### config.mk
export PLATFORM = ihp-sg13g2
export DESIGN_NAME = apb_image_loader
export DESIGN_NICKNAME = d
export VERILOG_FILES = /design/src/rtl/apb_loader_pkg.sv /design/src/rtl/apb_addr_counter.sv /design/src/rtl/apb_image_loader.sv
export SDC_FILE = /design/constraint.sdc
export NUM_CORES = 1
export LEC_CHECK = 0
export ABC_AREA = 1
export BUFFER_PORTS_ARGS = -buffer_cell sg13g2_buf_2
export CELL_PAD_IN_SITES_DETAIL_PLACEMENT = 0
export CELL_PAD_IN_SITES_GLOBAL_PLACEMENT = 1
export CORE_MARGIN = 35
export CORE_UTILIZATION = 34
export CTS_CLUSTER_SIZE = 6
export DETAILED_ROUTE_END_ITERATION = 10
export GPL_TIMING_DRIVEN = 0
export PLACE_DENSITY = 0.83
export SLEW_MARGIN = 20
export SYNTH_ARGS = -nofsm -noshare
export SYNTH_HDL_FRONTEND = slang
export SYNTH_SLANG_ARGS = --single-unit
### constraint.sdc
create_clock -name clk -period 1.9 [get_ports clk]
set_clock_uncertainty 0.2 [all_clocks]
set_input_delay 0 -clock clk [delete_from_list [all_inputs] [get_ports clk]]
set_output_delay 0 -clock clk [all_outputs]
set_load 0.1 [all_outputs]
### src/rtl/apb_loader_pkg.sv
// Shared types and default widths for the APB image loader.
package apb_loader_pkg;

    localparam int AMBA_WORD_DEF       = 24;
    localparam int AMBA_ADDR_DEPTH_DEF = 12;
    localparam int RESULT_ADDR_DEF     = 4095;

    typedef enum logic [2:0] {
        IDLE      = 3'd0,
        WAIT_DATA = 3'd1,
        SETUP     = 3'd2,
        ACCESS    = 3'd3,
        RD_SETUP  = 3'd4,
        RD_ACCESS = 3'd5,
        DONE      = 3'd6
    } state_t;

    // True in the states that drive an APB transfer (PSEL high).
    function automatic logic is_bus_state(input state_t s);
        return (s == SETUP) || (s == ACCESS) || (s == RD_SETUP) || (s == RD_ACCESS);
    endfunction

endpackage

### src/rtl/apb_addr_counter.sv
// Holds base address, pixel count and write index; produces base+index
// (wrapping) and a flag saying the current index is the final pixel.
module apb_addr_counter
    import apb_loader_pkg::*;
#(
    parameter int Addr_W = AMBA_ADDR_DEPTH_DEF
) (
    input  logic              clk,
    input  logic              rst,
    input  logic              load,
    input  logic              inc,
    input  logic [Addr_W-1:0] base_in,
    input  logic [Addr_W-1:0] num_in,
    output logic [Addr_W-1:0] addr,
    output logic              last
);
    logic [Addr_W-1:0] base_q, base_d;
    logic [Addr_W-1:0] num_q,  num_d;
    logic [Addr_W-1:0] idx_q,  idx_d;

    // Next-state for the latched parameters and the running index.
    always_comb begin
        base_d = base_q;
        num_d  = num_q;
        idx_d  = idx_q;
        if (load) begin
            base_d = base_in;
            num_d  = num_in;
            idx_d  = '0;
        end else if (inc) begin
            idx_d  = idx_q + {{(Addr_W-1){1'b0}}, 1'b1};
        end else begin
            idx_d  = idx_q;
        end
    end

    // Counter registers with synchronous active-low reset.
    always_ff @(posedge clk) begin
        if (!rst) begin
            base_q <= '0;
            num_q  <= '0;
            idx_q  <= '0;
        end else begin
            base_q <= base_d;
            num_q  <= num_d;
            idx_q  <= idx_d;
        end
    end

    assign addr = base_q + idx_q;
    // Compared one bit wider so index+1 cannot wrap at the top of the range.
    assign last = (({1'b0, idx_q}) + (Addr_W+1)'(1)) >= {1'b0, num_q};

endmodule

### src/rtl/apb_image_loader.sv
// Streams pixel words into consecutive APB addresses, then reads back a
// single result word from a fixed address.
module apb_image_loader
    import apb_loader_pkg::*;
#(
    parameter int Amba_Word       = AMBA_WORD_DEF,
    parameter int Amba_Addr_Depth = AMBA_ADDR_DEPTH_DEF,
    parameter int Result_Addr     = RESULT_ADDR_DEF
) (
    input  logic                       clk,
    input  logic                       rst,
    input  logic                       start,
    input  logic [Amba_Addr_Depth-1:0] base_addr,
    input  logic [Amba_Addr_Depth-1:0] num_words,
    input  logic                       pix_valid,
    input  logic [Amba_Word-1:0]       pix_data,
    output logic                       pix_ready,
    output logic [Amba_Addr_Depth-1:0] PADDR,
    output logic                       PSEL,
    output logic                       PENABLE,
    output logic                       PWRITE,
    output logic [Amba_Word-1:0]       PWDATA,
    input  logic [Amba_Word-1:0]       PRDATA,
    input  logic                       PREADY,
    input  logic                       PSLVERR,
    output logic                       busy,
    output logic                       done,
    output logic [Amba_Word-1:0]       result,
    output logic                       err
);
    localparam logic [Amba_Addr_Depth-1:0] RES_ADDR = Amba_Addr_Depth'(Result_Addr);

    state_t                     state_q, state_d;
    logic [Amba_Word-1:0]       pwdata_q, pwdata_d;
    logic [Amba_Word-1:0]       result_q, result_d;
    logic                       err_q, err_d;
    logic                       cnt_load_s, cnt_inc_s, cnt_last_s;
    logic [Amba_Addr_Depth-1:0] cnt_addr_s;

    apb_addr_counter #(.Addr_W(Amba_Addr_Depth)) u_cnt (
        .clk     (clk),
        .rst     (rst),
        .load    (cnt_load_s),
        .inc     (cnt_inc_s),
        .base_in (base_addr),
        .num_in  (num_words),
        .addr    (cnt_addr_s),
        .last    (cnt_last_s)
    );

    // Next-state logic and datapath updates of the load sequencer.
    always_comb begin
        state_d    = state_q;
        pwdata_d   = pwdata_q;
        result_d   = result_q;
        err_d      = err_q;
        cnt_load_s = 1'b0;
        cnt_inc_s  = 1'b0;
        case (state_q)
            IDLE: begin
                if (start) begin
                    cnt_load_s = 1'b1;
                    err_d      = 1'b0;
                    state_d    = (num_words == '0) ? RD_SETUP : WAIT_DATA;
                end else begin
                    state_d    = IDLE;
                end
            end
            WAIT_DATA: begin
                if (pix_valid) begin
                    pwdata_d = pix_data;
                    state_d  = SETUP;
                end else begin
                    state_d  = WAIT_DATA;
                end
            end
            SETUP:    state_d = ACCESS;
            ACCESS: begin
                if (PREADY) begin
                    cnt_inc_s = 1'b1;
                    err_d     = err_q | PSLVERR;
                    state_d   = cnt_last_s ? RD_SETUP : WAIT_DATA;
                end else begin
                    state_d   = ACCESS;
                end
            end
            RD_SETUP: state_d = RD_ACCESS;
            RD_ACCESS: begin
                if (PREADY) begin
                    result_d = PRDATA;
                    err_d    = err_q | PSLVERR;
                    state_d  = DONE;
                end else begin
                    state_d  = RD_ACCESS;
                end
            end
            DONE:     state_d = IDLE;
            default:  state_d = IDLE;
        endcase
    end

    // State and datapath registers; reset abandons any transfer in flight.
    always_ff @(posedge clk) begin
        if (!rst) begin
            state_q  <= IDLE;
            pwdata_q <= '0;
            result_q <= '0;
            err_q    <= 1'b0;
        end else begin
            state_q  <= state_d;
            pwdata_q <= pwdata_d;
            result_q <= result_d;
            err_q    <= err_d;
        end
    end

    // Every output is a register or a pure decode of state_q.
    assign PSEL      = is_bus_state(state_q);
    assign PENABLE   = (state_q == ACCESS) || (state_q == RD_ACCESS);
    assign PWRITE    = (state_q == SETUP) || (state_q == ACCESS);
    assign PADDR     = ((state_q == RD_SETUP) || (state_q == RD_ACCESS)) ? RES_ADDR : cnt_addr_s;
    assign PWDATA    = pwdata_q;
    assign pix_ready = (state_q == WAIT_DATA);
    assign busy      = (state_q != IDLE);
    assign done      = (state_q == DONE);
    assign result    = result_q;
    assign err       = err_q;

endmodule

==> results of run 1 <==
-- final timing paths --
path           endpoint  slack [ns]  depth (start not counted)
max           PADDR[11]       -0.11                         16
min reg2reg   PWDATA[4]        0.08                          2
max reg2reg  state_q[2]           0                         14
min           result[8]        0.04                          4
-- cell usage after synthesis, drive strengths merged --
cell type  count
inv          105
nor4           3
tiehi          1
nand4          1
a21oi         95
xnor2         11
nand2b         3
o21ai         93
buf           29
a22oi          4
nand3b         3
nor2b          3
a221oi         1
dfrbpq        88
nand2         74
xor2           4
nor3           2
a21o           3
nor2          25
nand3         15
-- per-stage QoR --
step / hold WS (ns) / setup slack (ns)
global placement: -0.03304 / -0.1034
finish: 0.04183 / -0.1102
CTS: 0.007128 / -0.1247
global route: 0.02905 / -0.3021
floorplan: -0.1007 / -0.1028
detailed placement: -0.03389 / -0.1245
-- power by group through the flow --
stage	Clock [mW]	Sequential, mW	Combinational, mW
detailed placement	0	2.70	0.709
finish	1.86	2.68	0.880
global route	1.96	2.69	0.942
CTS	1.88	2.68	0.868
global placement	0	2.70	0.687
floorplan	0	2.83	0.360
-- registers in the layout, indices dropped and copies added (netlist names) --
| name | count |
|---|---|
| u_cnt.idx_q | 12 |
| u_cnt.base_q | 12 |
| result | 24 |
| PWDATA | 24 |
| u_cnt.num_q | 12 |
| err | 1 |
| state_q | 3 |
-- cell families (layout without fill, tap and decap cells) --
logic type,after synthesis,count (layout),share of synthesized area (%)
other,1,88,0.08873
xor gates and xnor gates,15,15,2.662
AOI/OAI and AO/OA,196,196,22.03
buffers and inverters,134,467,9.872
DFF,88,88,52.71
and+or+nand+nor,129,129,12.64
-- metal layers --
layer	vias up	track usage, %	share of wire [%]	wire [um]
Metal5	-	0	0	0
Metal4	0	0.1258	2.5	619
Metal2	2180	15.80	53	13360
Metal1	2635	-	-	-
Metal3	99	10.45	44	11050
-- critical path, cell delays in order, from the launching register on --
cell and delay (ns):
dfrbpq_2 0.20, nand2_2 0.06, o21ai_1 0.12, nand2_1 0.09, nand2_2 0.06, nand2_2 0.06, nand3_1 0.07, nand3_1 0.11
nand2_1 0.07, nand3_1 0.11, nand2_2 0.07, nand3_1 0.10, nand2_1 0.07, nand2_1 0.05, nand2_1 0.04, nand3_1 0.11
buf_8 0.14
-- area by class of cell --
class	count	area [sq um]
fillers	1324	10320
repair buffers	309	3440
clock inverters	8	43.55
plain buffers	28	225.0
flip-flops and latches	88	4318
multi-input cells	340	3137
clock buffers	17	749.3
inverters	105	573.4
tie cells	88	638.7
-- timing repair --
item | CTS | global route
gates resized for setup | 18 | 24
endpoints found under the hold margin | 82 | 2
pin swaps | 7 | 21
endpoints found under the setup margin | 20 | 36
setup buffers | 46 | 21
gates cloned | 0 | 0
hold buffers | 88 | 1
==> results by group, run 1 <==
Floorplanning
  – CORE AREA: roughly 23,000 sq um
  – Die area: between 50,000 and 60,000 sq um
  – Die height: 225.1 um
  – IO Pins: 145
  – Row count: 40
  – Well Taps: 0
  – Initial Util: between 30% and 40%
  – Die X: 225.1 um

STA
  – Unrepaired setup endpoints after global routing: true
  – # setup viols final: 5
  – Final worst-path cycle share: 105.8%
  – Setup TNS: -0.3451 ns
  – Slew @ Worst Pin: ~0.3 ns
  – Worst rel slew slack: ~88%
  – Setup WS post-layout: -0.1102 ns
  – Max-fanout violation count: 1
  – Final Hold Viols: 0
  – Max Freq: between 400 and 500 MHz
  – Pins Over Slew Limit: 0
  – Fin crit period: approximately 2.0 ns

Routing
  – Routed WL: roughly 25,000 um
  – Via density: 4.999
  – Via count: 4,914
  – Routed len/inst: ~25 um
  – Routed Antenna Nets: 0
  – Router iterations before antenna repair: 6
  – DRC: 0
  – First DRT Iteration DRCs: ~200

Synth
  – Mapped cell area: between 8000 and 9000 sq um
  – Synth top area cells: dfrbpq_1 (53%), a21oi_1 (11%), o21ai_1 (10%)
  – Mapped Avg Cell Area: approximately 15 sq um
  – Synth area leader: dfrbpq_1
  – Yosys warning total: 1
  – Synthesized instance count: between 500 and 600
  – Distinct cell type count after synthesis: 25
  – Post-synthesis register bit count: around 90
  – Seq/Total Area, Yosys: 52.71%
  – Area share of the largest cell type after synthesis: a little over half

Global route
  – Total GRT Usage: between 6 and 7%
  – Vias in the first global route: a little over 5,000
  – Pin count of the biggest net entering global routing: 17
  – Initial antenna violation count: 0
  – Grt ovf: 0
  – First-pass GRT wire length: between 30,000 and 40,000 um

Critical path
  – CP max FO: 2
  – Worst R2R Start: u_cnt.idx_q[1]
  – CP Launch Type: register
  – Crit Path Class: reg2out
  – Worst Setup SP: u_cnt.idx_q[0]
  – Worst EP arrival: between 1.5 and 2 ns
  – Required time of the critical path: approximately 1.7 ns
  – Endpoint class of the critical path: output port

Layout
  – Finished Layout Cells: between 900 and 1,000
  – Finished Core Util: 55.99%
  – Fin area: 13,130 sq um
  – Commonest non-fill, non-tap cell in the layout: buf_2
  – Share of cells above drive strength 1: 21.06%
  – Antenna Cells: 0
  – Area growth, synth to finish: 60.47%
  – Most frequent cells in the layout: buf_2 (147), inv_1 (112), a21oi_1 (93), o21ai_1 (93), buf_1 (91)
  – Layout Nets: 1,055

Clock network
  – Register clock-pin slew on the reported worst setup and hold paths: about 0.030 ns
  – Clock insertion delay at the later pin of the skew report: 0.30 ns
  – Clock buffer depth: 2
  – CTS tree: done
  – Root Driver: buf_8
  – Total clock sinks: 88
  – H-tree lvl count: 4
  – Num CTS Buffers: 17

Pwr
  – Power per cell area: 413.0 nW/um^2
  – Clock network power share: 34.3%
  – Pint: about 4.2 mW
  – Combinational group share of total power: between 15 and 20%
  – Leak pwr: around 740 nW
  – Switching Fraction: between 20% and 30%
  – Sequential power share: 49.5%
  – Final total power: ~5.4 mW
  – NetSw: 1.185 mW
  – Worst VDD drop: 0.005504 V

Placed design
  – Cell Area, Placed: ~10,000 sq um
  – Placed Cells: a little over 800
  – Dpl hpwl: 19,160 um
  – Gpl congestion: roughly 0.57
  – Number of port buffers: roughly 140

Hold path
  – Worst min path class: in2reg
  – HP Start: PRDATA[8]

Status
  – Outcome: complete, but fails checks
  – Failing checks: max-fanout violations, negative setup slack

Job
  – Max cap viols: 0
(Power assumes the default switching activity.)
==> inputs of run 2 (changes only) <==
--- a/config.mk
+++ b/config.mk
@@ -9,6 +9,7 @@
 export BUFFER_PORTS_ARGS = -buffer_cell sg13g2_buf_2
 export CELL_PAD_IN_SITES_DETAIL_PLACEMENT = 0
 export CELL_PAD_IN_SITES_GLOBAL_PLACEMENT = 1
+export CORE_ASPECT_RATIO = 1.5
 export CORE_MARGIN = 35
 export CORE_UTILIZATION = 34
 export CTS_CLUSTER_SIZE = 6
==> run 2 against run 1 <==
  * The flow finishes with violations (negative hold slack, max-fanout violations, negative setup slack)
  * Sequential power barely moved
  * Utilization fell by 0.13 points
  * Fmax rose by 0.21%
  * Final cell count fell by 0.71%
  * Register-to-register slack got worse by 0.08 ns
  * Count of clock-buffer cells in the layout did not move
  * Total power barely moved
  * Clock power barely moved
  * Critical path depth did not move
==> results by group, run 2 (synthesis results as in run 1) <==
Pwr
  – Switching Fraction: 21.85% (about the same)
  – Pint: 4.234 mW (about the same)
  – NetSw: 1.184 mW (about the same)
  – Combinational group share of total power: 16.1% (about the same)
  – Clock network power share: 34.4% (about the same)
  – Leak pwr: 739.4 nW (+0.15%)
  – Sequential power share: 49.5% (about the same)
  – Worst VDD drop: 0.008715 V (+58%)
  – Final total power: 5.419 mW (about the same)
  – Power per cell area: 414.9 nW/um^2 (+0.45%)

Critical path
  – Required time of the critical path: 1.70 ns (about the same)
  – CP max FO: 5 (+3)
  – Crit Path Class: reg2out
  – Crit-path max cell delay: 0.22 ns (+0.02 ns)
  – Worst EP arrival: 1.81 ns (about the same)
  – CP Launch Type: register
  – Family with the most delay on the worst path: simple AND/OR/NAND/NOR gates
  – Endpoint class of the critical path: output port
  – Most Frequent Cell on Critical Path: nand2_2
  – CP Buf/Inv Count: 1 (unchanged)
  – Crit path cell chain: nor2_2 > o21ai_1 > nand2_1 > nand2_2 > nand2_2 > nand3_1 > nand3_1 > nand2_2 > nand3_1 > nand2_2 > nand3_1 > nand2_2 > nand2_2 > nand2_2 > nand3_1 > buf_8
  – Slowest cell on the critical path: dfrbpq_2

Floorplanning
  – Initial Util: 34.98% (+0.089 points)
  – Die X: 196.6 um (-13%)
  – Row count: 49 (+23%)
  – IO Pins: 145 (unchanged)
  – Well Taps: 0 (unchanged)
  – Die height: 260.0 um (+15%)
  – Die area: 51,120 sq um (+0.89%)
  – CORE AREA: 23,380 sq um (-0.26%)

Routing
  – DRC: 0 (unchanged)
  – Router iterations before antenna repair: 5 (-1)
  – Routed WL: 24,570 um (-1.9%)
  – Via count: 4,763 (-3.1%)
  – Via density: 4.880 (-2.4%)
  – Routed Antenna Nets: 0 (unchanged)
  – First DRT Iteration DRCs: 211 (+6.6%)
  – Routed len/inst: 25.18 um (-1.2%)

Status
  – Outcome: complete, but fails checks
  – Failing checks: negative hold slack, max-fanout violations, negative setup slack

Placed design
  – Dpl hpwl: 19,200 um (+0.20%)
  – Cell Area, Placed: 10,350 sq um (unchanged)
  – Number of port buffers: 144 (unchanged)
  – Gpl congestion: 0.5670 (+0.19%)

Global route
  – Total GRT Usage: 6.325% (-0.14 points)
  – Vias in the first global route: 4,865 (-5.0%)
  – First-pass GRT wire length: 36,090 um (-1.3%)
  – Initial antenna violation count: 0 (unchanged)
  – Pin count of the biggest net entering global routing: 17 (unchanged)
  – Grt ovf: 0 (unchanged)

STA
  – Setup WS post-layout: -0.1060 ns (+0.004228 ns)
  – Max Freq: 498.5 MHz (+0.21%)
  – # setup viols final: 7 (+2)
  – Fin crit period: 2.006 ns (-0.004228 ns)
  – Hold slack final: -0.00001232 ns (-0.04184 ns)
  – Unrepaired setup endpoints after global routing: true
  – Final Hold Viols: 1 (+1)
  – Pins Over Slew Limit: 0 (unchanged)
  – Final worst-path cycle share: 105.6% (-0.22 points)
  – Max-fanout violation count: 1 (unchanged)
  – Slew @ Worst Pin: 0.3643 ns (+0.07222 ns)
  – Worst rel slew slack: 85.47% (-2.9 points)

Layout
  – Antenna Cells: 0 (unchanged)
  – Layout Nets: 1,048 (-0.66%)
  – Most frequent cells in the layout: buf_2 (147), inv_1 (111), a21oi_1 (94)
  – Commonest non-fill, non-tap cell in the layout: buf_2
  – Share of cells above drive strength 1: 20.90% (-0.16 points)
  – Area growth, synth to finish: 59.69%
  – Fin area: 13,060 sq um (-0.48%)

Hold path
  – Worst min path class: in2reg

Clock network
  – Clock buffer depth: 2 (unchanged)
  – H-tree lvl count: 4 (unchanged)
  – CTS tree: done
  – Root Driver: buf_8
  – Total clock sinks: 88 (unchanged)
  – Clock insertion delay at the later pin of the skew report: 0.29 ns (about the same)
  – Num CTS Buffers: 17 (unchanged)
  – Register clock-pin slew on the reported worst setup and hold paths: 0.03 ns (about the same)

Job
  – Max cap viols: 0 (unchanged)
-- run 2: what timing repair did --
item	in CTS	in global routing
pin swaps	7	21
hold buffers	92	0
setup buffers	18	23
gates resized for setup	13	22
endpoints found under the hold margin	82	0
endpoints found under the setup margin	20	40
-- run 2: final timing paths --
kind                   from  depth (start not counted)  slack [ns]              to
max          u_cnt.idx_q[1]                         16       -0.11       PADDR[11]
min                     rst                          5    -0.00001  u_cnt.num_q[1]
max reg2reg  u_cnt.idx_q[0]                         14       -0.08      state_q[2]
min reg2reg             err                          2        0.08             err
-- run 2: routing by layer --
metal / global-route usage, % / wire (um)
Metal5: 0 / 16
Metal4: 0 / 614
Metal3: 9.249 / 9764
Metal2: 16.79 / 14180
-- run 2: power by group through the flow --
stage	logic, mW	clock network [mW]	registers, mW
after global routing	0.942	1.96	2.69
after global placement	0.689	0	2.70
final	0.874	1.86	2.68
after floorplan	0.360	0	2.83
after detailed placement	0.710	0	2.70
after CTS	0.863	1.90	2.68
-- run 2: worst register-to-register path, stage by stage (launching register included) --
cell and delay [ns]:
dfrbpq_2 0.21, buf_1 0.13, nand3_1 0.15, nor2_2 0.13
nand4_1 0.16, nand3b_1 0.20, buf_2 0.13, xnor2_1 0.13
a22oi_1 0.11, nand2_1 0.08, nand2_2 0.04, nand2_2 0.05
nand2_1 0.05, nand2_2 0.05, a21oi_2 0.06
-- run 2: final cells by class --
cell class	instances	area, sq um
buffer	28	226.8
clock buffer	17	749.3
clock inverter	8	43.55
inverter	105	578.8
fill	1323	10320
multi-input combinational	340	3128
tie	88	638.7
sequential	88	4316
timing repair buffer	302	3380
-- run 2: metrics by stage --
stage          worst slack, ns  hold WS, ns  instances  util, %  TNS, ns
6_report               -0.1060  -0.00001232        976    55.86  -0.4741
5_1_grt                -0.3209      0.01450        976    55.86   -1.875
3_5_place_dp           -0.1671     -0.03340        821    44.28   -1.500
3_3_place_gp          -0.09756     -0.03403        794    43.44  -0.1742
4_1_cts                -0.1340      0.01723        956    55.05  -0.5759
2_1_floorplan          -0.1028      -0.1007        650        -  -0.1667
==> inputs of run 3 (changes only) <==
==> constraint.sdc (replaced) <==
create_clock -name clk -period 1.6 [get_ports clk]
set_clock_uncertainty 0.2 [all_clocks]
set_input_delay 0 -clock clk [delete_from_list [all_inputs] [get_ports clk]]
set_output_delay 0 -clock clk [all_outputs]
set_load 0.1 [all_outputs]
==> run 3 against run 2 <==
  * The flow finishes with violations (max-fanout violations, negative setup slack)
  * Setup slack worse by 0.28 ns
  * Sequential share of layout area fell by 0.46 points
  * Die area stayed put
  * Flip-flop and latch count unchanged
  * Total power up 21%
  * Wire length is 0.52% lower
  * Clock power rose by 23%
  * Hold slack better by 0.045 ns
  * Non-clock buffer count decreased by 4
  * Sequential power is 19% higher
  * Critical path depth is 1 lower
  * Utilization grew 0.88 points
  * Largest cell class unchanged
==> results by group, run 3 (synthesis results as in run 1) <==
Critical path
  – CP max FO: 4 (-1)
  – Required time of the critical path: 1.40 ns (-0.30 ns)
  – Reg2reg end: state_q[0]
  – Setup slack, reg-to-reg: -0.29 ns (-0.21 ns)
  – CP Launch Type: register
  – R2R depth: 14 (unchanged)
  – Worst R2R Start: u_cnt.idx_q[0]
  – Worst EP arrival: 1.78 ns (-0.03 ns)
  – Worst Setup SP: u_cnt.idx_q[2]
  – Crit path capture: PADDR[10]
  – Endpoint class of the critical path: output port
  – Crit Path Class: reg2out

Routing
  – DRC: 0 (unchanged)
  – Via count: 4,781 (+0.38%)
  – Via density: 4.884 (about the same)
  – Routed Antenna Nets: 0 (unchanged)
  – Router iterations before antenna repair: 4 (-1)
  – Routed WL: 24,440 um (-0.52%)
  – Routed Metal3 length: 9984 um (+2.3%)
  – Routed len/inst: 24.97 um (-0.83%)
  – First DRT Iteration DRCs: 264 (+25%)
  – Wire length on Metal4: 420 um (-32%)
  – Routed Metal2 length: 14,040 um (-0.97%)

Layout
  – Commonest non-fill, non-tap cell in the layout: buf_2
  – Area growth, synth to finish: 62.20%
  – Fillers: 1,286 (-2.8%)
  – Most frequent cells in the layout: buf_2 (151), inv_1 (109), o21ai_1 (93)
  – Antenna Cells: 0 (unchanged)
  – Layout Nets: 1,044 (-0.38%)
  – Finished Layout Cells: 979 (+0.31%)
  – Share of cells above drive strength 1: 24.31% (+3.4 points)

Floorplanning
  – CORE AREA: 23,380 sq um (unchanged)
  – Die X: 196.6 um (unchanged)
  – Die height: 260.0 um (unchanged)
  – IO Pins: 145 (unchanged)
  – Initial Util: 34.98% (unchanged)
  – Well Taps: 0 (unchanged)
  – Row count: 49 (unchanged)
  – Die area: 51,120 sq um (unchanged)

Hold path
  – Worst min path class: in2reg

STA
  – Final worst-path cycle share: 123.9%
  – Unrepaired setup endpoints after global routing: true
  – Fin crit period: roughly 2.0 ns
  – Final Hold Viols: 0 (-1)
  – Slew @ Worst Pin: 0.2446 ns (-0.1197 ns)
  – Hold slack final: 0.04519 ns (+0.04520 ns)
  – Pins Over Slew Limit: 0 (unchanged)
  – Worst rel slew slack: 90.24% (+4.8 points)
  – Max-fanout violation count: 1 (unchanged)
  – # setup viols final: 12 (+5)
  – Setup WS post-layout: -0.3831 ns (-0.2771 ns)
  – Max Freq: a little over 500 MHz

Placed design
  – Placed Cells: 821 (unchanged)
  – Number of port buffers: 144 (unchanged)
  – Dpl hpwl: 19,140 um (-0.34%)
  – Gpl congestion: 0.5526 (-2.5%)

Pwr
  – Worst VDD drop: 0.01346 V (+54%)
  – Power per cell area: 492.6 nW/um^2 (+19%)
  – Leak pwr: 737.2 nW (-0.29%)

Global route
  – First-pass GRT wire length: 36,170 um (+0.22%)
  – Grt ovf: 0 (unchanged)
  – Total GRT Usage: 6.297% (-0.028 points)
  – Vias in the first global route: 5,033 (+3.5%)
  – Initial antenna violation count: 0 (unchanged)
  – Pin count of the biggest net entering global routing: 17 (unchanged)

Status
  – Failing checks: max-fanout violations, negative setup slack
  – Outcome: complete, but fails checks

Clock network
  – H-tree lvl count: 4 (unchanged)
  – Register clock-pin slew on the reported worst setup and hold paths: 0.03 ns (about the same)
  – Num CTS Buffers: 17 (unchanged)
  – Clock buffer depth: 2 (unchanged)
  – Clock insertion delay at the later pin of the skew report: 0.29 ns (about the same)
  – Root Driver: buf_8
  – CTS tree: done
  – Total clock sinks: 88 (unchanged)

Job
  – Max cap viols: 0 (unchanged)
==> run 3: cell types whose count changed in the layout (fill, tap and decap cells not counted), sizes merged <==
cell         delta
dlygate4sd3    -10
buf            +13
==> run 3: metal layers <==
layer / global-route usage (%) / up-vias / part of all wire [%]
Metal5: 0 / - / 0
Metal4: 0.1082 / 0 / 1.7
Metal3: 9.289 / 63 / 41
Metal2: 16.51 / 2094 / 57
Metal1: - / 2624 / -
==> run 3: how the worst min path moves through the flow <==
stage / slack (ns) / to / depth (start not counted) / from
after floorplan: -0.10 / result[0] / 2 / PRDATA[0]
after global placement: -0.03 / result[8] / 3 / PRDATA[8]
after detailed placement: -0.03 / result[5] / 3 / PRDATA[5]
after CTS: 0.01 / result[18] / 4 / PRDATA[18]
after global routing: 0.03 / result[10] / 4 / PRDATA[10]
final: 0.05 / result[8] / 4 / PRDATA[8]
==> run 3: layout make-up <==
cell class / instances / area (sq um) / area share (%)
Inverter: 105 / 582.4 / 4.390
Buffer: 28 / 321.1 / 2.421
Sequential cell: 88 / 4324 / 32.59
Tie cell: 88 / 638.7 / 4.814
Clock inverter: 8 / 43.55 / 0.3282
Multi-Input combinational cell: 340 / 3186 / 24.02
Timing Repair Buffer: 298 / 3371 / 25.41
Clock buffer: 24 / 800.2 / 6.031
==> run 3: per-stage QoR <==
stage,TNS (ns),power (mW),setup WS (ns),utilization [%],cell area (sq um)
after CTS,-5.003,6.564,-0.4829,56.11,13120
after global routing,-4.479,6.736,-0.5509,56.74,13270
after global placement,-5.081,4.065,-0.4260,44.10,10310
after detailed placement,-8.460,4.093,-0.4447,44.94,10510
final,-2.586,6.535,-0.3831,56.74,13270
after floorplan,-5.894,3.832,-0.4028,-,9005
==> run 3: where the power goes <==
part | switching [mW] | internal [mW] | total (mW)
combinational | 0.672 | 0.401 | 1.07
sequential | 0.0475 | 3.14 | 3.19
clock | 0.717 | 1.56 | 2.28
total | 1.44 | 5.10 | 6.54
==> run 3: critical path, cell delays in order (launching register included) <==
cell	delay, ns
dfrbpq_1	0.22
xor2_1	0.15
nand2_1	0.09
nand2_2	0.06
nand2_2	0.05
nand3_1	0.06
nand2_1	0.08
nand2_1	0.05
nand2_2	0.05
o21ai_1	0.13
nand3b_1	0.14
nand2_1	0.08
nand2_1	0.05
nand2_1	0.04
nand3_1	0.11
buf_8	0.14
==> run 3: what timing repair did <==
item / CTS / global route
hold buffers: 83 / 0
setup buffers: 37 / 18
pin swaps: 20 / 21
gates resized for setup: 26 / 34
endpoints found under the setup margin: 55 / 32
hold endpoints to repair: 82 / 0
